==> config.mk <==
export PLATFORM = asap7
export DESIGN_NAME = odd_even_seq_ctrl
export DESIGN_NICKNAME = d
export VERILOG_FILES = /design/src/rtl/odd_even_pkg.sv /design/src/rtl/odd_even_step.sv /design/src/rtl/odd_even_seq_ctrl.sv
export SDC_FILE = /design/constraint.sdc
export NUM_CORES = 1
export LEC_CHECK = 0
export CAP_MARGIN = 30
export CORE_MARGIN = 1
export CORE_UTILIZATION = 62
export CORNER = TC
export DETAILED_ROUTE_END_ITERATION = 8
export DONT_BUFFER_PORTS = 1
export HOLD_SLACK_MARGIN = 5.0
export PLACE_DENSITY = 0.8
export SLEW_MARGIN = 40
export SYNTH_ARGS = -nofsm -noshare
export SYNTH_HDL_FRONTEND = slang
export SYNTH_HIERARCHICAL = 1
export SYNTH_MINIMUM_KEEP_SIZE = 0
export SYNTH_SLANG_ARGS = --single-unit
export TNS_END_PERCENT = 1
==> constraint.sdc <==
# times in ps, capacitances in fF
create_clock -name clk -period 373 [get_ports clk]
set_input_delay 37.3 -clock clk [delete_from_list [all_inputs] [get_ports clk]]
set_output_delay 37.3 -clock clk [all_outputs]
set_load 10 [all_outputs]
==> src/rtl/odd_even_pkg.sv <==
// Shared types and helpers for the odd/even sequence controller.
// seed_value() doubles as the reference seed model for benches.
package odd_even_pkg;

  typedef enum logic [1:0] {
    ST_IDLE,
    ST_RUN,
    ST_DONE
  } state_e;

  localparam int SEQ_STEP = 2;
  localparam int SEED_W   = 32;

  // Even runs start at 0, odd runs at 1; callers truncate to their width.
  function automatic logic [SEED_W-1:0] seed_value(input logic is_even);
    return {{(SEED_W-1){1'b0}}, ~is_even};
  endfunction

endpackage

==> src/rtl/odd_even_step.sv <==
// Registered value / remaining-count datapath: loads a seed and count,
// then steps the value by SEQ_STEP and flags the final beat.
module odd_even_step
  import odd_even_pkg::*;
#(
  parameter int WIDTH = 8,
  parameter int CNT_W = 8
) (
  input  logic             clk,
  input  logic             rst_n,
  input  logic             load,
  input  logic             advance,
  input  logic             clear,
  input  logic [WIDTH-1:0] seed,
  input  logic [CNT_W-1:0] count,
  output logic [WIDTH-1:0] value,
  output logic             last
);

  logic [CNT_W-1:0] remaining;

  // NOTE: every register here uses <= so all three update from the same
  // pre-edge values; blocking would let 'last' see the new 'remaining'.
  always_ff @(posedge clk or negedge rst_n) begin
    if (!rst_n) begin
      value     <= '0;
      remaining <= '0;
      last      <= 1'b0;
    end else if (clear) begin
      last <= 1'b0;
    end else if (load) begin
      value     <= seed;
      remaining <= count;
      last      <= (count == CNT_W'(1));
    end else if (advance) begin
      // Modulo-2^WIDTH add keeps parity across wrap-around.
      value     <= value + WIDTH'(SEQ_STEP);
      remaining <= remaining - CNT_W'(1);
      last      <= (remaining == CNT_W'(2));
    end
  end

endmodule

==> src/rtl/odd_even_seq_ctrl.sv <==
// Sequencing controller: streams a programmed number of even or odd values
// over a valid/ready interface, then pulses done.
module odd_even_seq_ctrl
  import odd_even_pkg::*;
#(
  parameter int WIDTH = 8,
  parameter int CNT_W = 8
) (
  input  logic             clk,
  input  logic             rst_n,
  input  logic             start,
  input  logic             is_even,
  input  logic [CNT_W-1:0] count,
  input  logic             abort,
  output logic             out_valid,
  input  logic             out_ready,
  output logic [WIDTH-1:0] out_data,
  output logic             out_last,
  output logic             busy,
  output logic             done
);

  state_e state, state_next;
  logic   load, advance, clear;
  logic   fire;

  always_ff @(posedge clk or negedge rst_n) begin
    if (!rst_n) state <= ST_IDLE;
    else        state <= state_next;
  end

  // Outputs decode the state register only, so out_ready never reaches them
  // combinationally.
  assign busy      = (state == ST_RUN);
  assign done      = (state == ST_DONE);
  assign out_valid = busy;
  assign fire      = out_valid && out_ready;

  // NOTE: defaults first so every path assigns every signal; otherwise
  // synthesis infers latches for the uncovered cases.
  always_comb begin
    state_next = state;
    load       = 1'b0;
    advance    = 1'b0;
    clear      = 1'b0;
    unique case (state)
      ST_IDLE: begin
        if (start) begin
          if (count != '0) begin
            state_next = ST_RUN;
            load       = 1'b1;
          end else begin
            state_next = ST_DONE;
          end
        end
      end
      ST_RUN: begin
        // Abort wins over a simultaneous final transfer: no done is raised.
        if (abort) begin
          state_next = ST_IDLE;
          clear      = 1'b1;
        end else if (fire && out_last) begin
          state_next = ST_DONE;
          clear      = 1'b1;
        end else if (fire) begin
          advance = 1'b1;
        end
      end
      ST_DONE: state_next = ST_IDLE;
      default: state_next = ST_IDLE;
    endcase
  end

  odd_even_step #(
    .WIDTH(WIDTH),
    .CNT_W(CNT_W)
  ) u_step (
    .clk    (clk),
    .rst_n  (rst_n),
    .load   (load),
    .advance(advance),
    .clear  (clear),
    .seed   (WIDTH'(seed_value(is_even))),
    .count  (count),
    .value  (out_data),
    .last   (out_last)
  );

endmodule

==> results of run 1 <==
==> logic make-up after synthesis <==
group | Yosys count | share of synthesized area
buf+inv | 29 | 0.08643
simple gates | 41 | 0.2221
flops | 19 | 0.3745
other cells | 3 | 0.006823
compound gates | 51 | 0.3101
==> power groups by stage <==
| stage | Combinational (mW) | Clock (mW) | Sequential (mW) |
|---|---|---|---|
| 6_report | 0.219 | 0.0294 | 0.138 |
| 3_3_place_gp | 0.213 | 0 | 0.138 |
| 4_1_cts | 0.219 | 0.0297 | 0.137 |
| 3_5_place_dp | 0.216 | 0 | 0.140 |
| 5_1_grt | 0.227 | 0.0315 | 0.140 |
| 2_1_floorplan | 0.208 | 0 | 0.134 |
==> per-layer routing <==
| metal | global-route usage | wire length [um] |
|---|---|---|
| M4 | 0.02566 | 47 |
| M5 | 0.02620 | 14 |
| M6 | 0 | 0 |
| M2 | 0.1797 | 119 |
| M3 | 0.1623 | 182 |
| M7 | 0 | 0 |
==> worst paths after layout <==
kind                            slack [ps]                        start                         endpoint
worst max-delay path                    40         state[0]$_DFFE_PN0P_  u_step/remaining[7]$_DFFE_PN0P_
worst min-delay path                     7                     count[2]  u_step/remaining[2]$_DFFE_PN0P_
worst max register to register          40         state[0]$_DFFE_PN0P_  u_step/remaining[7]$_DFFE_PN0P_
worst min register to register          60  u_step/value[5]$_DFFE_PN0P_      u_step/value[5]$_DFFE_PN0P_
max in group asynchronous              339                        rst_n      u_step/value[5]$_DFFE_PN0P_
min in group asynchronous               12                        rst_n          u_step/last$_DFFE_PN0P_
==> flip-flops by register name, summed over array words and instances, names as in the netlist <==
| signal | flops |
|---|---|
| u_step/last | 1 |
| state | 2 |
| u_step/remaining | 8 |
| u_step/value | 8 |
==> layout make-up <==
class,instances,area [sq um]
Multi-Input combinational cell,92,10.24
Fill cell,162,7.829
Sequential cell,19,7.203
Tap cell,40,1.166
Tie cell,26,1.137
Inverter,21,0.9477
Timing Repair Buffer,12,0.9331
Clock buffer,4,0.2916
==> worst max-delay path, stage by stage (launching register included) <==
cell and delay, ps:
DFFASRHQNx1 81, INVx1 20, AND2x2 23, AND3x1 38, NOR2x1 25, NOR2x1 64
AO31x2 38, AND3x2 26
==> cells in the final DEF (no fill, tap or decap), types with 2 or more instances in the layout <==
master       synthesis  routed
NOR2x1               3       3
TIELOx1              1       7
OA21x2               8       8
AO21x1              13      13
OAI22x1              5       5
AND4x2               2       2
AOI21x1              7       7
OR4x2                2       2
AND2x2               7       7
AND3x1               4       4
AO22x1               2       2
AND3x2               2       2
NAND2x1              2       2
BUFx2                3      12
OR3x1                6       6
OR4x1                4       4
OR5x1                2       2
OAI21x1              4       4
INVx1               20      20
DFFASRHQNx1         19      19
AO32x1               3       3
AOI22x1              4       4
TIEHIx1              2      19
BUFx3                4       4
==> repair_timing <==
item,CTS,global route
endpoints found under the hold margin,23,1
hold buffers,7,1
setup buffers,0,0
==> metrics by stage <==
step           cell area (sq um)  power (mW)  utilization  hold WS, ps
4_1_cts                    21.84      0.3864       0.7343        5.647
6_report                   21.91      0.3864       0.7368        7.303
3_5_place_dp               21.04      0.3556       0.7074        16.40
3_3_place_gp               21.04      0.3516       0.7074        16.44
2_1_floorplan              20.24      0.3414            -        16.14
5_1_grt                    21.91      0.3984       0.7368        5.451
==> flow_metrics.tcl, run 1 <==
set metrics [dict create \
    timing.fmax_mhz 2999 \
    end_kind "register" \
    synth_top_cell_area_share 0.3745 \
    drc 0 \
    fin_crit_ps 333.5 \
    ys_seq_elements 19 \
    hold_class "input pin to register" \
    cts_buffer_depth 2 \
    swShare 0.5183 \
    dr.pass1.iters 4 \
    tightestPinTransition_ps 133.3 \
    start_util 0.6466 \
    internal_power_mw 0.1861 \
    routabilityCongestion 0.5080 \
    clkSlewWorstSetupHoldPaths_ps 33 \
    cts-buffers-inserted 3 \
    ys_warn_count 33 \
    grt_overflow_total 0 \
    ioPinCount 26 \
    rsz0062_at_grt "false" \
    drive_gt1_frac 0.2586 \
    worstPathArrival_ps 367 \
    status "finished clean" \
    diodes 0 \
    combPwrFrac 0.567 \
    grt_pass1_wl_um 604 \
    ys_seq_area_frac 0.3745 \
    dp.cells 202 \
    wire_per_inst_um 1.696 \
    viasPerCell 6.911 \
    clk_latency_ps 46 \
    yosys.area.top_type "DFFASRHQNx1" \
    ir_worst_vdd_uv 9977 \
    slew_viol_final 0 \
    ys_types 38 \
    slew-limit-headroom 0.5834 \
    async_reset_ff_frac 1.000 \
    reg2reg_depth 7 \
    max_cap_violations 0 \
    clock-root-buffer "BUFx2" \
    leakage_nw 13.49 \
    post-synth-top-count-cell "INVx1" \
    post-place-ws_ps 47.21 \
    clockPowerShare 0.076 \
    grt.total_usage 0.08045 \
    synth.top_cells.by_area "DFFASRHQNx1 (37%), AO21x1 (5.9%), INVx1 (4.5%), AOI21x1 (4.2%), OA21x2 (4.2%)" \
    power.density_nw_per_um2 17630 \
    die_y_um 7.569 \
    crit_fanout 15 \
    synth_ff_type "DFFASRHQNx1" \
    power.switching_mw 0.2003 \
    clkSinkCount 19 \
    fin_worst_skew_ps 3.592 \
    hold_depth 2 \
    grt_max_degree 20 \
    cts_tree "built" \
    hold_violations 0 \
    cp-start-kind "register" \
    drtIter0Drc 22 \
    die_x_um 7.569 \
    ys_top_cells_by_count "INVx1 (20), DFFASRHQNx1 (19), AO21x1 (13), OA21x2 (8)" \
    num_rows 20 \
    core_area_sq_um 29.74 \
    area_growth_pct 13.95 \
    synth_area_sq_um 19.23 \
    grt_pass1_vias 1355 \
    worstSetupPathType "register to register" \
    drt-total-wl_um 363 \
    syn-instance-count 143 \
    htreeDepth 1 \
    post_cts_resized 0 \
    setup_tns_ps 0 \
    setup_slack_ps 39.51 \
    finalNonFillerCells 214 \
    finalNetCount 189 \
    pwr-share-seq 0.357 \
    timing.final.crit_share 0.8941 \
    vias 1479 \
    setup_viol 0 \
    cp.required_ps 406 \
    ant_nets 0 \
    dieArea_sq_um 57.29 \
    io_buffers 0 \
    hpwl_um 277.6 \
    avgSynthCellArea_sq_um 0.1345 \
]
(Power assumes the default switching activity.)
==> inputs of run 2 (changes only) <==
--- a/config.mk
+++ b/config.mk
@@ -5,14 +5,14 @@
 export SDC_FILE = /design/constraint.sdc
 export NUM_CORES = 1
 export LEC_CHECK = 0
+export BUFFER_PORTS_ARGS = -buffer_cell BUFx2_ASAP7_75t_R
 export CAP_MARGIN = 30
 export CORE_MARGIN = 1
-export CORE_UTILIZATION = 62
+export CORE_UTILIZATION = 56
 export CORNER = TC
 export DETAILED_ROUTE_END_ITERATION = 8
-export DONT_BUFFER_PORTS = 1
 export HOLD_SLACK_MARGIN = 5.0
-export PLACE_DENSITY = 0.8
+export PLACE_DENSITY = 0.81
 export SLEW_MARGIN = 40
 export SYNTH_ARGS = -nofsm -noshare
 export SYNTH_HDL_FRONTEND = slang
==> flow_metrics.tcl, run 2 (synthesis gave the netlist of run 1 again) <==
set metrics [dict create \
    multiInputGateArea_sq_um 10.24 \
    drive_gt1_frac 0.3211 \
    rrSetupSlack_ps 34 \
    ir_worst_vdd_uv 11200 \
    vias 1529 \
    ant_nets 0 \
    clk_latency_ps 46 \
    finalNetCount 205 \
    drt-total-wl_um 381 \
    rsz0062_at_grt "false" \
    setup_slack_ps 34.28 \
    io_buffers 25 \
    clkSinkCount 19 \
    mostFrequentLayoutCells "BUFx2 (30), INVx1 (20), DFFASRHQNx1 (19), TIEHIx1 (19), AO21x1 (13)" \
    seq_area_sq_um 7.203 \
    cp.required_ps 406 \
    slew_viol_final 0 \
    hold_slack_ps 9.732 \
    crit_path_cell_trace "INVx1 > AND2x2 > AND3x1 > NOR2x1 > NOR2x1 > AO31x2 > AND3x2" \
    end_kind "register" \
    grt_pass1_wl_um 617 \
    grt_pass1_vias 1435 \
    hpwl_um 292.7 \
    timing.final.crit_share 0.9081 \
    wire_per_inst_um 1.642 \
    fin_crit_ps 338.7 \
    crit_path_frequent_cell "NOR2x1" \
    drc 0 \
    crit_fanout 15 \
    diodes 0 \
    reg2reg_to "u_step/remaining[7]$_DFFE_PN0P_" \
    r2r-start "state[0]$_DFFE_PN0P_" \
    htreeDepth 1 \
    slew-limit-headroom 0.5876 \
    stdcell_area_sq_um 23.11 \
    route.m3.wl_um 202 \
    cp-start-kind "register" \
    cp_num_buf_inv 1 \
    dr_wl_m4_um 28 \
    m2Wirelength_um 133 \
    hold_class "input pin to async pin" \
    clock-root-buffer "BUFx2" \
    num_rows 21 \
    setup_viol 0 \
    routabilityCongestion 0.5378 \
    post_cts_resized 0 \
    dr.pass1.iters 2 \
    start_util 0.5816 \
    nFillCells 171 \
    post-place-ws_ps 29.00 \
    die_x_um 7.860 \
    slowest_delay_ps 82 \
    setup.worst_path.end "u_step/remaining[7]$_DFFE_PN0P_" \
    timing.fmax_mhz 2952 \
    grt.total_usage 0.07996 \
    area_growth_pct 20.17 \
    leakage_nw 14.56 \
    reg2reg_depth 7 \
    clkSlewWorstSetupHoldPaths_ps 32 \
    setup_tns_ps 0 \
    hold_violations 0 \
    max_cap_violations 0 \
    cp-startpoint "state[0]$_DFFE_PN0P_" \
    ioPinCount 26 \
    cts-buffers-inserted 3 \
    worstPathArrival_ps 371 \
    grt_overflow_total 0 \
    tightestPinTransition_ps 132.0 \
    worstSetupPathDepth 7 \
    core_area_sq_um 33.07 \
    drtIter0Drc 36 \
    dieArea_sq_um 61.78 \
    cts_buffer_depth 2 \
    critPathTopFamily "simple AND/OR/NAND/NOR gates" \
    final_core_util 0.6989 \
    layout_commonest_cell "BUFx2" \
    cp_slowest_cell "DFFASRHQNx1" \
    fin_worst_skew_ps 3.866 \
    power.density_nw_per_um2 17390 \
    worstSetupPathType "register to register" \
    placed_area_sq_um 22.74 \
    status "finished clean" \
    grt_max_degree 20 \
    top_regs "u_step/remaining x8, u_step/value x8, state x2" \
    die_y_um 7.860 \
    cts_tree "built" \
    viasPerCell 6.591 \
]
[run 2: through the flow]
step	total power, mW	cells
6_report	0.4019	232
4_1_cts	0.4025	232
3_3_place_gp	0.3700	227
3_5_place_dp	0.3738	227
5_1_grt	0.4138	232
2_1_floorplan	0.3414	166
[run 2: area by class of cell]
type	count	share of cell area
tap	42	0.05300
tie	26	0.04921
multi-input combinational	92	0.4429
sequential	19	0.3117
clock buffer	4	0.01262
inverter	21	0.04101
timing repair buffer	28	0.08959
[run 2: worst min path at each step]
stage | startpoint | to | cells after the start
detailed placement | rst_n | state[1]$_DFFE_PN0P_ | 1
finish | rst_n | state[1]$_DFFE_PN0P_ | 2
global placement | rst_n | state[1]$_DFFE_PN0P_ | 1
CTS | count[6] | u_step/remaining[6]$_DFFE_PN0P_ | 3
floorplan | rst_n | state[0]$_DFFE_PN0P_ | 0
global route | count[6] | u_step/remaining[6]$_DFFE_PN0P_ | 3
[run 2: worst reg2reg max path, stage delays in order, from the launching register on]
cell and delay, ps:
DFFASRHQNx1 82, INVx1 21, AND2x2 25, AND3x1 41
NOR2x1 26, NOR2x1 66, AO31x2 39, AND3x2 26
[run 2: per-layer routing]
metal  track usage  share of wire  up-vias
M4         0.01875          0.073       20
M1               -              -      581
M7               0              0        -
M3          0.1702           0.53       88
M6               0              0        0
M5         0.03026          0.042        0
M2          0.1712           0.35      840
[run 2: where the power goes]
part / internal [mW] / switching (mW) / total (mW)
combinational: 0.0869 / 0.148 / 0.235
clock: 0.0110 / 0.0184 / 0.0294
sequential: 0.0994 / 0.0378 / 0.137
total: 0.197 / 0.205 / 0.402
[run 2: what timing repair did]
item | 4_1_cts | 5_1_grt
hold buffers | 1 | 0
setup buffers | 0 | 0
endpoints found under the hold margin | 19 | 0
